**src/rtl/noc_pkg.sv**
```systemverilog
// -----------------------------------------------------------------------------
// noc_pkg
// Shared definitions for the NoC packetizer slice:
//   - pkt_state_t      : packetizer FSM states (IDLE, SEND)
//   - flit_*_pos/lsb   : bit positions of the fields inside a flit, laid out
//                        as {head, tail, dest, payload} from MSB to LSB
//   - credit_cnt_width : width of a counter able to hold 0..credits
//   - num_flits        : flits needed to carry a packet of a given width
// -----------------------------------------------------------------------------
package noc_pkg;

  typedef enum logic [0:0] {
    IDLE = 1'b0,
    SEND = 1'b1
  } pkt_state_t;

  // Payload occupies the least significant bits of a flit.
  function automatic int flit_payload_lsb();
    return 0;
  endfunction

  // Destination field sits directly above the payload.
  function automatic int flit_dest_lsb(input int payload_w);
    return payload_w;
  endfunction

  function automatic int flit_tail_pos(input int payload_w, input int addr_w);
    return payload_w + addr_w;
  endfunction

  function automatic int flit_head_pos(input int payload_w, input int addr_w);
    return payload_w + addr_w + 1;
  endfunction

  function automatic int credit_cnt_width(input int credits);
    return $clog2(credits + 1);
  endfunction

  function automatic int num_flits(input int width, input int payload_w);
    return (width + payload_w - 1) / payload_w;
  endfunction

endpackage

```
**src/rtl/noc_packetizer_pkt_fifo.sv**
```systemverilog
// -----------------------------------------------------------------------------
// pkt_fifo
// Small circular packet FIFO with read/write pointers that wrap at DEPTH and
// an occupancy count of 0..DEPTH.
// Ports:
//   clk, rst          : clock, synchronous active-high reset
//   push, wr_data     : write request and data (ignored when full)
//   pop               : read request (ignored when empty)
//   rd_data           : entry at the head of the FIFO
//   full, empty       : occupancy flags
//   count             : number of stored entries
// -----------------------------------------------------------------------------
module pkt_fifo
  import noc_pkg::*;
#(
  parameter int W     = 36,
  parameter int DEPTH = 2
) (
  input  logic                         clk,
  input  logic                         rst,
  input  logic                         push,
  input  logic [W-1:0]                 wr_data,
  input  logic                         pop,
  output logic [W-1:0]                 rd_data,
  output logic                         full,
  output logic                         empty,
  output logic [$clog2(DEPTH+1)-1:0]   count
);

  localparam int PTR_W = (DEPTH > 1) ? $clog2(DEPTH) : 1;
  localparam int CNT_W = $clog2(DEPTH + 1);

  logic [W-1:0]     r_mem [DEPTH];
  logic [PTR_W-1:0] r_wr_ptr;
  logic [PTR_W-1:0] r_rd_ptr;
  logic [CNT_W-1:0] r_count;

  logic             w_push;
  logic             w_pop;
  logic [PTR_W-1:0] w_wr_ptr_next;
  logic [PTR_W-1:0] w_rd_ptr_next;

  assign full  = (r_count == CNT_W'(DEPTH));
  assign empty = (r_count == '0);
  assign count = r_count;

  assign w_push = push && !full;
  assign w_pop  = pop && !empty;

  // Pointers wrap explicitly so DEPTH need not be a power of two.
  assign w_wr_ptr_next = (r_wr_ptr == PTR_W'(DEPTH - 1)) ? '0 : r_wr_ptr + PTR_W'(1);
  assign w_rd_ptr_next = (r_rd_ptr == PTR_W'(DEPTH - 1)) ? '0 : r_rd_ptr + PTR_W'(1);

  // Head entry is read combinationally: the packetizer must see a packet the
  // cycle after it is written so its head flit can issue on the next edge.
  assign rd_data = r_mem[r_rd_ptr];

  always_ff @(posedge clk) begin
    if (w_push) begin
      r_mem[r_wr_ptr] <= wr_data;
    end
  end

  always_ff @(posedge clk) begin
    if (rst) begin
      r_wr_ptr <= '0;
      r_rd_ptr <= '0;
      r_count  <= '0;
    end else begin
      if (w_push) begin
        r_wr_ptr <= w_wr_ptr_next;
      end
      if (w_pop) begin
        r_rd_ptr <= w_rd_ptr_next;
      end
      case ({w_push, w_pop})
        2'b10:   r_count <= r_count + CNT_W'(1);
        2'b01:   r_count <= r_count - CNT_W'(1);
        default: r_count <= r_count;
      endcase
    end
  end

endmodule

```
**src/rtl/noc_packetizer.sv**
```systemverilog
// -----------------------------------------------------------------------------
// noc_packetizer
// Buffers fixed-width packets from a node and serialises them into flits for
// one router input port, adding head/tail framing and credit flow control.
// Flit layout: {head, tail, dest, payload}; payload is taken MSB first and the
// last flit is zero padded in its low bits when WIDTH is not a multiple of
// FLIT_PAYLOAD.
// Ports:
//   clk, rst        : clock, synchronous active-high reset
//   data_in         : packet data (WIDTH)
//   dest_in         : destination router index (N_ADDR_WIDTH)
//   valid_in        : packet valid; accepted when ready_out is also high
//   ready_out       : packet FIFO can accept (low during rst)
//   flit_out        : registered flit
//   flit_valid_out  : registered flit valid, one cycle per issued flit
//   credit_in       : one router buffer slot freed
//   credit_err      : sticky, credit returned while counter already full
//   busy            : FIFO non-empty or a flit on the output
// Optional build macro PACKETIZER_TRACE_EN: adds parameter NODE and a
// simulation-only trace of every head flit.
// -----------------------------------------------------------------------------
module noc_packetizer
  import noc_pkg::*;
#(
  parameter int WIDTH        = 32,
  parameter int FLIT_PAYLOAD = 16,
  parameter int N            = 16,
  parameter int N_ADDR_WIDTH = $clog2(N),
  parameter int DEPTH        = 2,
  parameter int CREDITS      = 4
`ifdef PACKETIZER_TRACE_EN
  ,
  parameter int NODE         = 0
`endif
) (
  input  logic                                clk,
  input  logic                                rst,
  input  logic [WIDTH-1:0]                    data_in,
  input  logic [N_ADDR_WIDTH-1:0]             dest_in,
  input  logic                                valid_in,
  output logic                                ready_out,
  output logic [FLIT_PAYLOAD+N_ADDR_WIDTH+1:0] flit_out,
  output logic                                flit_valid_out,
  input  logic                                credit_in,
  output logic                                credit_err,
  output logic                                busy
);

  localparam int NUM_FLITS   = num_flits(WIDTH, FLIT_PAYLOAD);
  localparam int PADDED_W    = NUM_FLITS * FLIT_PAYLOAD;
  localparam int PAD_W       = PADDED_W - WIDTH;
  localparam int IDX_W       = (NUM_FLITS > 1) ? $clog2(NUM_FLITS) : 1;
  localparam int CRED_W      = credit_cnt_width(CREDITS);
  localparam int FLIT_W      = FLIT_PAYLOAD + N_ADDR_WIDTH + 2;
  localparam int ENTRY_W     = WIDTH + N_ADDR_WIDTH;
  localparam int FIFO_CNT_W  = $clog2(DEPTH + 1);
  localparam int HEAD_POS    = flit_head_pos(FLIT_PAYLOAD, N_ADDR_WIDTH);
  localparam int TAIL_POS    = flit_tail_pos(FLIT_PAYLOAD, N_ADDR_WIDTH);
  localparam int DEST_LSB    = flit_dest_lsb(FLIT_PAYLOAD);
  localparam int PAYLOAD_LSB = flit_payload_lsb();

  // Registers
  pkt_state_t        r_state;
  logic [IDX_W-1:0]  r_flit_idx;
  logic [CRED_W-1:0] r_credit_cnt;
  logic              r_credit_err;
  logic [FLIT_W-1:0] r_flit_out;
  logic              r_flit_valid;

  // Next-state and datapath wires
  pkt_state_t        w_state_next;
  logic [IDX_W-1:0]  w_flit_idx_next;
  logic [CRED_W-1:0] w_credit_cnt_next;
  logic              w_credit_err_next;
  logic [FLIT_W-1:0] w_flit_out_next;
  logic              w_flit_valid_next;

  logic              w_push;
  logic              w_pop;
  logic [ENTRY_W-1:0] w_fifo_rd;
  logic              w_fifo_full;
  logic              w_fifo_empty;
  logic [FIFO_CNT_W-1:0] w_fifo_count;

  logic [WIDTH-1:0]        w_data;
  logic [N_ADDR_WIDTH-1:0] w_dest;
  logic [PADDED_W-1:0]     w_padded;
  logic [FLIT_PAYLOAD-1:0] w_payload;
  logic [FLIT_W-1:0]       w_flit;
  logic                    w_issue;
  logic                    w_is_tail;

  // ready_out depends only on occupancy, so a full FIFO never accepts even
  // in the cycle it pops.
  assign ready_out = !rst && !w_fifo_full;
  assign w_push    = valid_in && ready_out;

  pkt_fifo #(
    .W     (ENTRY_W),
    .DEPTH (DEPTH)
  ) u_fifo (
    .clk     (clk),
    .rst     (rst),
    .push    (w_push),
    .wr_data ({dest_in, data_in}),
    .pop     (w_pop),
    .rd_data (w_fifo_rd),
    .full    (w_fifo_full),
    .empty   (w_fifo_empty),
    .count   (w_fifo_count)
  );

  assign w_data = w_fifo_rd[WIDTH-1:0];
  assign w_dest = w_fifo_rd[ENTRY_W-1:WIDTH];

  // Left-align the packet so zero padding lands in the low bits of the last
  // flit, then pick flit r_flit_idx counting from the MSB end.
  assign w_padded  = PADDED_W'(w_data) << PAD_W;
  assign w_payload = FLIT_PAYLOAD'(w_padded >> (FLIT_PAYLOAD * (NUM_FLITS - 1 - int'(r_flit_idx))));

  assign w_issue   = !w_fifo_empty && (r_credit_cnt != '0);
  assign w_is_tail = (r_flit_idx == IDX_W'(NUM_FLITS - 1));

  always_comb begin
    w_flit = '0;
    w_flit[HEAD_POS] = (r_flit_idx == '0);
    w_flit[TAIL_POS] = w_is_tail;
    w_flit[DEST_LSB +: N_ADDR_WIDTH]      = w_dest;
    w_flit[PAYLOAD_LSB +: FLIT_PAYLOAD]   = w_payload;
  end

  // FSM state register and output registers
  always_ff @(posedge clk) begin
    if (rst) begin
      r_state      <= IDLE;
      r_flit_idx   <= '0;
      r_credit_cnt <= CRED_W'(CREDITS);
      r_credit_err <= 1'b0;
      r_flit_out   <= '0;
      r_flit_valid <= 1'b0;
    end else begin
      r_state      <= w_state_next;
      r_flit_idx   <= w_flit_idx_next;
      r_credit_cnt <= w_credit_cnt_next;
      r_credit_err <= w_credit_err_next;
      r_flit_out   <= w_flit_out_next;
      r_flit_valid <= w_flit_valid_next;
    end
  end

  // FSM next state and flit issue
  always_comb begin
    w_state_next      = r_state;
    w_flit_idx_next   = r_flit_idx;
    w_flit_out_next   = '0;
    w_flit_valid_next = 1'b0;
    w_pop             = 1'b0;
    case (r_state)
      IDLE: begin
        if (w_issue) begin
          w_flit_out_next   = w_flit;
          w_flit_valid_next = 1'b1;
          if (NUM_FLITS == 1) begin
            // Single-flit packet: head and tail at once, stay in IDLE so the
            // next packet can issue on the following edge.
            w_pop = 1'b1;
          end else begin
            w_flit_idx_next = IDX_W'(1);
            w_state_next    = SEND;
          end
        end
      end
      SEND: begin
        if (w_issue) begin
          w_flit_out_next   = w_flit;
          w_flit_valid_next = 1'b1;
          if (w_is_tail) begin
            w_pop           = 1'b1;
            w_flit_idx_next = '0;
            w_state_next    = IDLE;
          end else begin
            w_flit_idx_next = r_flit_idx + IDX_W'(1);
          end
        end
      end
      default: begin
        w_state_next    = IDLE;
        w_flit_idx_next = '0;
      end
    endcase
  end

  // Credit counter: an issue and a returned credit in the same cycle cancel.
  // A credit returned while already full is a router protocol error; the
  // counter holds and the sticky flag records it.
  always_comb begin
    w_credit_cnt_next = r_credit_cnt;
    w_credit_err_next = r_credit_err;
    case ({w_issue, credit_in})
      2'b10: w_credit_cnt_next = r_credit_cnt - CRED_W'(1);
      2'b01: begin
        if (r_credit_cnt == CRED_W'(CREDITS)) begin
          w_credit_err_next = 1'b1;
        end else begin
          w_credit_cnt_next = r_credit_cnt + CRED_W'(1);
        end
      end
      default: w_credit_cnt_next = r_credit_cnt;
    endcase
  end

  assign flit_out       = r_flit_out;
  assign flit_valid_out = r_flit_valid;
  assign credit_err     = r_credit_err;
  assign busy           = (w_fifo_count != '0) || r_flit_valid;

`ifdef PACKETIZER_TRACE_EN
  always @(posedge clk) begin
    if (!rst && w_issue && (r_flit_idx == '0)) begin
      $display("PKT; time=%d; from=%d; to=%d; flits=%d;",
               $time, NODE, w_dest, NUM_FLITS);
    end
  end
`endif

endmodule

```
**config.mk**
```make
export PLATFORM = ihp-sg13g2
export DESIGN_NAME = noc_packetizer
export DESIGN_NICKNAME = d
export VERILOG_FILES = /design/src/rtl/noc_pkg.sv /design/src/rtl/noc_packetizer_pkt_fifo.sv /design/src/rtl/noc_packetizer.sv
export SDC_FILE = /design/constraint.sdc
export NUM_CORES = 1
export LEC_CHECK = 0
export BUFFER_PORTS_ARGS = -buffer_cell sg13g2_buf_2
export CAP_MARGIN = 0
export CORE_UTILIZATION = 35
export CTS_BUF_LIST = sg13g2_buf_4 sg13g2_buf_8
export DETAILED_ROUTE_END_ITERATION = 10
export PLACE_DENSITY = 0.53
export SLEW_MARGIN = 20
export SYNTH_ARGS = -nofsm -noshare
export SYNTH_HDL_FRONTEND = slang
export SYNTH_SLANG_ARGS = --single-unit
```
**constraint.sdc**
```tcl
create_clock -name clk -period 1.7 [get_ports clk]
set_input_delay 0.34 -clock clk [delete_from_list [all_inputs] [get_ports clk]]
set_output_delay 0.34 -clock clk [all_outputs]
set_load 0.01 [all_outputs]
```
==> results.rst, run 1 <==
.. list-table::
   :header-rows: 1

   * - Metric
     - Value
   * - Clock Tree Root
     - sg13g2_buf_8
   * - X dimension of the die
     - roughly 190 µm
   * - Post-DRT Antenna Nets
     - 0
   * - # Max-Cap Violations
     - 0
   * - Top Family by Delay on Critical Path
     - buffers and inverters
   * - Overflow left after global routing
     - 0
   * - Maximum number of pins on one net before global-route repair
     - 17
   * - Count of synthesis-stage warnings from yosys
     - 1
   * - Most frequently used flop master after synthesis
     - sg13g2_dfrbpq_1
   * - Max-fanout violation count
     - 1
   * - Tot GR Track Use
     - under 10%
   * - Final standard cell area without fillers
     - 9937 µm²
   * - Average wire per cell in the routed design
     - 25.15 µm
   * - Mapped cell area
     - 8257 µm²
   * - Data required, critical path
     - 1.36 ns
   * - Most common cell type on the critical path
     - sg13g2_buf_1
   * - # resized after CTS
     - 0
   * - Relative slew margins
     - 84.48%
   * - Number of cell rows
     - 40
   * - Cells along the critical path
     - buf_1, nor2_2, buf_1, nand2b_1, buf_2
   * - Clock insertion delay at the later pin of the skew report
     - 0.23 ns
   * - Post-synthesis area per instance
     - roughly 28 µm²
   * - Buffer and inverter count on the worst path
     - 3
   * - Max Freq
     - 744.0 MHz
   * - Area Overhead vs Synth
     - 20.35%
   * - Chip height
     - 188.6 µm
   * - Final worst-path cycle share
     - about four fifths
   * - Setup repair after global routing missed its margin
     - false
   * - Sequential element share of the synthesized area
     - 62.29%
   * - Placement-stage cell area
     - 9498 µm²
   * - Flops & latches, synth
     - roughly 110
   * - Estimated wirelength of the detail-placed design
     - between 9000 and 10000 µm
   * - Share of cells above drive strength 1
     - 18.88%
   * - Post-CTS clock slew at the launch and capture registers of the worst setup and hold paths
     - roughly 0.030 ns
   * - Class of the tightest hold or removal check
     - in2reg
   * - DRT Wirelength
     - 12520 µm
   * - Netlist cell types
     - 33
   * - Worst Clk Skew
     - 0.003188 ns
   * - Last weighted congestion value of the routability-driven placer
     - 0.4850
   * - Number of buffers inserted by port buffering
     - 65
   * - Clock period minus final worst setup slack
     - ~1.3 ns
   * - Count of mapped cells out of synthesis
     - 297
   * - Number of global-route vias before repair
     - about 2900
   * - Number of tap cells added at floorplan
     - 0
   * - Cts-stage hold buffer count
     - 0
   * - Total negative slack for setup checks
     - 0 ns
   * - Critical path type
     - reg2out
   * - Buffers inserted during post-CTS setup optimization
     - 0
   * - Library cell with the largest summed area after synthesis
     - sg13g2_dfrbpq_1
   * - Slew at the pin closest to its max-slew limit
     - 0.3891 ns
   * - Total CTS buffers
     - 17
   * - Endpoint type of the worst setup path
     - output pin
   * - Antenna fix cells
     - 0
   * - Dominant cell by count in the synthesized netlist
     - sg13g2_dfrbpq_1
   * - Power per Cell Area
     - 709.9 nW/µm²
   * - Area of the die
     - between 30000 and 40000 µm²
   * - Delay contributed by the slowest stage of the critical path
     - between 0.15 and 0.2 ns
   * - First-pass DRT Iterations
     - 4
   * - Commonest cells post-synth
     - 105 x sg13g2_dfrbpq_1, 75 x sg13g2_mux2_1, 24 x sg13g2_and2_1
   * - Arrival time worst endpoint
     - 1.00 ns
   * - Clk buf depth
     - 2
   * - Wire length on Metal4
     - 129 µm
   * - Net total in the final layout
     - 533
   * - First DRT Iteration DRCs
     - 69
   * - VDD IR max
     - 0.01330 V
   * - Effective utilization at floorplan
     - 35.67%
   * - Ports placed on the boundary
     - 66
   * - Number of hold violations in the final report
     - 0
   * - Number of vias per cell
     - 5.112
   * - Core region area
     - roughly 23000 µm²
   * - Category of the worst setup path launch point
     - register
   * - Metal3 wirelength from detailed routing
     - 5888 µm
   * - Outcome
     - finished with violations
   * - TritonCTS clock tree
     - built
   * - R2R Setup Slk
     - 0.40 ns
   * - Largest cells by area after synthesis
     - sg13g2_dfrbpq_1 62%, sg13g2_mux2_1 16%, sg13g2_mux4_1 7.4%
   * - Final number of setup-violating endpoints
     - 0
   * - Number of max-slew violations in the final report
     - 0
   * - Failing checks
     - fanout limit
   * - Metal2 WL
     - about 6500 µm
   * - Number of design rule violations left after detail routing
     - 0
   * - Number of vias after detailed routing
     - approximately 2500
   * - Global-route wire length before repair
     - 19680 µm
   * - Tightest hold margin
     - 0.2914 ns
   * - Number of clock sinks
     - 105
   * - Leak
     - between 800 and 900 nW
   * - Number of H-tree branching levels
     - 4
   * - Antenna violations before repair
     - 0
   * - Maximum fanout along the worst path
     - 8
   * - Cell with the biggest individual delay on the critical path
     - sg13g2_dfrbpq_1
   * - Top cell type's share of synthesized area
     - 62.29%
metal layers:
layer | GRT usage, % | share of wire, %
Metal4 | 0 | 1.0
Metal3 | 8.546 | 47
Metal5 | 0 | 0
Metal2 | 12.03 | 52
logic make-up after synthesis:
kind of cell,synth area share (%)
AO/OA/AOI/OAI,1.428
XOR/XNOR,1.055
buffers and inverters,4.439
flip-flops,62.29
multiplexers,24.10
other,0.08789
AND/OR/NAND/NOR,6.592
area by class of cell:
class | instances | area (µm²)
fillers | 1381 | 13210
flip-flops and latches | 105 | 5144
multi-input cells | 168 | 2740
repair buffers | 91 | 825.6
tie cells | 105 | 762.0
clock buffers | 17 | 401.0
clock inverters | 7 | 38.10
inverters | 5 | 27.22
layout by cell type, fill, tap and decap left out, types with 3 or more instances in the layout:
cell type	instances
sg13g2_dfrbpq_1	105
sg13g2_tiehi	105
sg13g2_mux2_1	75
sg13g2_buf_2	66
sg13g2_and2_1	24
sg13g2_buf_1	20
sg13g2_buf_8	18
sg13g2_mux4_1	16
sg13g2_inv_1	12
sg13g2_nor2_1	7
sg13g2_a21oi_1	6
sg13g2_nand3_1	4
sg13g2_nor2b_1	4
sg13g2_o21ai_1	4
sg13g2_xnor2_1	4
sg13g2_buf_4	4
sg13g2_nor2_2	3
sg13g2_nor3_1	3
flip-flops by register name (all words and copies together) (netlist names), 2 cells and up, named ones only:
name,flops
u_fifo.r_mem,72
u_fifo.count,2
r_credit_cnt,3
flit_out,22
stage by stage:
step	power (mW)	util [%]	instances	setup WS (ns)
after floorplan	5.460	-	401	0.6798
after global placement	5.774	41.03	474	0.3195
after detailed placement	5.792	41.03	474	0.3100
after CTS	7.145	42.92	498	0.3358
after global routing	7.383	42.92	498	0.2526
final	7.054	42.92	498	0.3559
where the power goes:
group	switching [mW]	total [mW]	internal [mW]
sequential	0.267	4.59	4.32
clock	0.584	1.33	0.741
combinational	0.407	1.14	0.734
final timing paths:
path,endpoint,cells past startpoint,from
worst max-delay path,busy,5,u_fifo.count[0]
worst min-delay path,u_fifo.count[1],2,rst
worst max register to register,u_fifo.r_mem[1][25],7,u_fifo.count[0]
worst min register to register,credit_err,2,credit_err
Note: power is estimated with default switching activity, not from simulation.
==> inputs of run 2 (changes only) <==
--- a/config.mk
+++ b/config.mk
@@ -5,12 +5,13 @@
 export SDC_FILE = /design/constraint.sdc
 export NUM_CORES = 1
 export LEC_CHECK = 0
+export ABC_AREA = 1
 export BUFFER_PORTS_ARGS = -buffer_cell sg13g2_buf_2
 export CAP_MARGIN = 0
 export CORE_UTILIZATION = 35
 export CTS_BUF_LIST = sg13g2_buf_4 sg13g2_buf_8
 export DETAILED_ROUTE_END_ITERATION = 10
-export PLACE_DENSITY = 0.53
+export PLACE_DENSITY = 0.55
 export SLEW_MARGIN = 20
 export SYNTH_ARGS = -nofsm -noshare
 export SYNTH_HDL_FRONTEND = slang
==> constraint.sdc (replaced) <==
create_clock -name clk -period 1.1 [get_ports clk]
set_input_delay 0.22 -clock clk [delete_from_list [all_inputs] [get_ports clk]]
set_output_delay 0.22 -clock clk [all_outputs]
set_load 0.01 [all_outputs]
==> results.rst, run 2 <==
.. list-table::
   :header-rows: 1

   * - Metric
     - Value
   * - Metal3 track utilization from global routing
     - roughly 9.8%
   * - Non-filler cells in the finished layout
     - 714
   * - Commonest non-fill, non-tap cell in the layout
     - sg13g2_tiehi
   * - Library cell with the largest summed area after synthesis
     - sg13g2_dfrbpq_1
   * - Grt peak-use layer
     - Metal2
   * - First DRT Iteration DRCs
     - 107
   * - Number of H-tree branching levels
     - 4
   * - Startpoint of the lowest-slack hold path
     - data_in[10]
   * - Most frequent cells in the layout
     - 105 x sg13g2_tiehi, 103 x sg13g2_dfrbpq_1, 79 x sg13g2_buf_2
   * - Critical path type
     - reg2reg
   * - Net total in the final layout
     - 749
   * - Outcome
     - finished with violations
   * - Clock Tree Root
     - sg13g2_buf_8
   * - Register Area
     - 5147 µm²
   * - Global-route wire length before repair
     - 23850 µm
   * - Number of vias per cell
     - 4.924
   * - X dimension of the die
     - around 190 µm
   * - Overflow left after global routing
     - 0
   * - Arrival time worst endpoint
     - 1.14 ns
   * - Class of the tightest hold or removal check
     - in2reg
   * - Number of tap cells added at floorplan
     - 0
   * - Core region area
     - 24400 µm²
   * - Power dissipated by switching net loads
     - 2.077 mW
   * - Timing startpoint of the critical path
     - u_fifo.count[0]
   * - R2R Setup Slk
     - 0.07 ns
   * - Number of clock sinks
     - 105
   * - Antenna violations before repair
     - 0
   * - Total negative slack for setup checks
     - 0 ns
   * - Count of mapped cells out of synthesis
     - 489
   * - Tightest hold margin
     - 0.1734 ns
   * - Register name with the most flops
     - u_fifo.r_mem
   * - Most frequently used flop master after synthesis
     - sg13g2_dfrbpq_1
   * - Top Family by Delay on Critical Path
     - simple AND/OR/NAND/NOR gates
   * - Max-fanout violation count
     - 1
   * - Switching power share of the total
     - between 10% and 20%
   * - Worst Clk Skew
     - 0.004622 ns
   * - Area of the die
     - 37180 µm²
   * - Global Route Metal2 Usage
     - 13.27%
   * - Worst setup slack before clock tree synthesis
     - -0.02264 ns
   * - Count of synthesis-stage warnings from yosys
     - 1
   * - Antenna fix cells
     - 0
   * - Most common cell type on the critical path
     - sg13g2_nor2_2
   * - Number of hold violations in the final report
     - 0
   * - Number of max-slew violations in the final report
     - 0
   * - Clock period minus final worst setup slack
     - just over 1 ns
   * - Last weighted congestion value of the routability-driven placer
     - 0.4846
   * - Ports placed on the boundary
     - 66
   * - Tot GR Track Use
     - 5.696%
   * - Clk buf depth
     - 2
   * - Number of filler cells placed in the layout
     - between 1500 and 2000
   * - Failing checks
     - fanout limit
   * - Proportion of power drawn by the clock network
     - between 20% and 30%
   * - Effective utilization at floorplan
     - 35.73%
   * - Maximum number of pins on one net before global-route repair
     - 17
   * - Endpoint type of the worst setup path
     - register
   * - Delay contributed by the slowest stage of the critical path
     - around 0.22 ns
   * - Post-synthesis area per instance
     - 17.83 µm²
   * - # Max-Cap Violations
     - 0
   * - Category of the worst setup path launch point
     - register
   * - Setup repair after global routing missed its margin
     - true
   * - Relative slew margins
     - 93.25%
   * - Number of cell rows
     - 41
   * - Worst path setup slack after routing
     - between 0.07 and 0.08 ns
   * - Number of buffers inserted by port buffering
     - 65
   * - Cell Count Post-Placement
     - just under 700
   * - Cell internal pwr
     - 8.323 mW
   * - Slew at the pin closest to its max-slew limit
     - 0.1692 ns
   * - Final worst-path cycle share
     - between 90% and 100%
   * - Top cell type's share of synthesized area
     - just under 60%
   * - Netlist cell types
     - 25
   * - Commonest cells post-synth
     - 105 x sg13g2_dfrbpq_1, 55 x sg13g2_nand2_1, 53 x sg13g2_o21ai_1
   * - Number of design rule violations left after detail routing
     - 0
   * - Estimated wirelength of the detail-placed design
     - about 12000 µm
   * - DRT Wirelength
     - 15060 µm
   * - Dominant cell by count in the synthesized netlist
     - sg13g2_dfrbpq_1
   * - Clock insertion delay at the later pin of the skew report
     - 0.24 ns
   * - Number of global-route vias before repair
     - 3900
   * - Cells along the critical path
     - nor2_2, nor3_2, inv_2, nor2_2, buf_8, buf_2, nor2_1, a21oi_2
   * - Buffer and inverter count on the worst path
     - 3
   * - Chip height
     - 192.8 µm
   * - Cts-stage hold buffer count
     - 0
   * - Combinational share of power
     - 16.2%
   * - Average wire per cell in the routed design
     - approximately 21 µm
   * - Post-DRT Antenna Nets
     - 0
   * - Final number of setup-violating endpoints
     - 0
   * - Power per Cell Area
     - 952.5 nW/µm²
   * - Post-CTS clock slew at the launch and capture registers of the worst setup and hold paths
     - 0.03 ns
   * - Data required, critical path
     - 1.22 ns
   * - Max Freq
     - 975.1 MHz
   * - Number of vias after detailed routing
     - 3516
   * - VDD IR max
     - 0.008970 V
   * - Largest cells by area after synthesis
     - sg13g2_dfrbpq_1 59%, sg13g2_o21ai_1 5.5%, sg13g2_a21oi_2 5.5%
   * - Sequential element share of the synthesized area
     - 59.00%
   * - Utilization after layout
     - between 40% and 50%
   * - Leak
     - 895.8 nW
   * - Total CTS buffers
     - 17
   * - Area taken by multi-input logic gates
     - approximately 2900 µm²
   * - Share of cells above drive strength 1
     - 25.49%
   * - GR Metal4 Demand/Resource
     - 0%
   * - Max FFs per register
     - 72
   * - Area Overhead vs Synth
     - 25.27%
   * - Mapped cell area
     - 8718 µm²
   * - Flops & latches, synth
     - 105
   * - TritonCTS clock tree
     - built
   * - Maximum fanout along the worst path
     - 7
   * - Sequential share of power
     - between 60 and 70%
   * - First-pass DRT Iterations
     - 4
   * - Startpoint of the lowest-slack register-to-register path
     - u_fifo.count[0]
   * - Cell with the biggest individual delay on the critical path
     - sg13g2_dfrbpq_2
-- run 2: metrics by stage --
step,cell area [µm²],power [mW]
2_1_floorplan,9473,7.801
3_3_place_gp,10360,8.315
3_5_place_dp,10360,8.368
4_1_cts,10800,10.47
5_1_grt,10920,10.89
6_report,10920,10.40
-- run 2: worst reg2reg max path, stage by stage, from the launching register on --
cell and delay (ns):
sg13g2_dfrbpq_2 0.22, sg13g2_nor2_2 0.05, sg13g2_nor3_2 0.16, sg13g2_inv_2 0.06, sg13g2_nor2_2 0.10, sg13g2_buf_8 0.12
sg13g2_buf_2 0.10, sg13g2_nor2_1 0.05, sg13g2_a21oi_2 0.05
-- run 2: power by group through the flow --
stage / logic [mW] / registers [mW] / clock network, mW
2_1_floorplan: 1.18 / 6.62 / 0
4_1_cts: 1.68 / 6.65 / 2.13
5_1_grt: 1.90 / 6.71 / 2.28
3_5_place_dp: 1.68 / 6.69 / 0
6_report: 1.68 / 6.64 / 2.08
3_3_place_gp: 1.64 / 6.67 / 0
-- run 2: cell families after synthesis --
group	synth area share, %
AO/OA/AOI/OAI	15.48
XOR/XNOR	0.6660
buffers and inverters	8.137
other	0.08325
flip-flops	59.00
AND/OR/NAND/NOR	16.63
-- run 2: worst paths after layout --
check                                            to  depth (start not counted)
worst min-delay path            u_fifo.r_mem[1][10]                          3
worst min register to register           credit_err                          2
worst max register to register  u_fifo.r_mem[1][24]                          8
worst max-delay path            u_fifo.r_mem[1][24]                          8
-- run 2: repair_timing --
action,CTS,global route
gates resized for setup,2,11
endpoints found under the setup margin,27,86
setup buffers,0,7
hold endpoints to repair,0,0
pin swaps,0,3
-- run 2: layout make-up --
| type | instances | share of cell area (%) |
|---|---|---|
| inverters | 50 | 2.691 |
| clock buffers | 17 | 3.672 |
| clock inverters | 7 | 0.3489 |
| tie cells | 105 | 6.978 |
| flip-flops and latches | 105 | 47.13 |
| multi-input cells | 305 | 26.20 |
| repair buffers | 125 | 12.98 |
-- run 2: layer usage --
| metal | routed length, µm | share of wire, % |
|---|---|---|
| Metal5 | 0 | 0 |
| Metal4 | 79 | 0.52 |
| Metal3 | 6948 | 46 |
| Metal2 | 8031 | 53 |
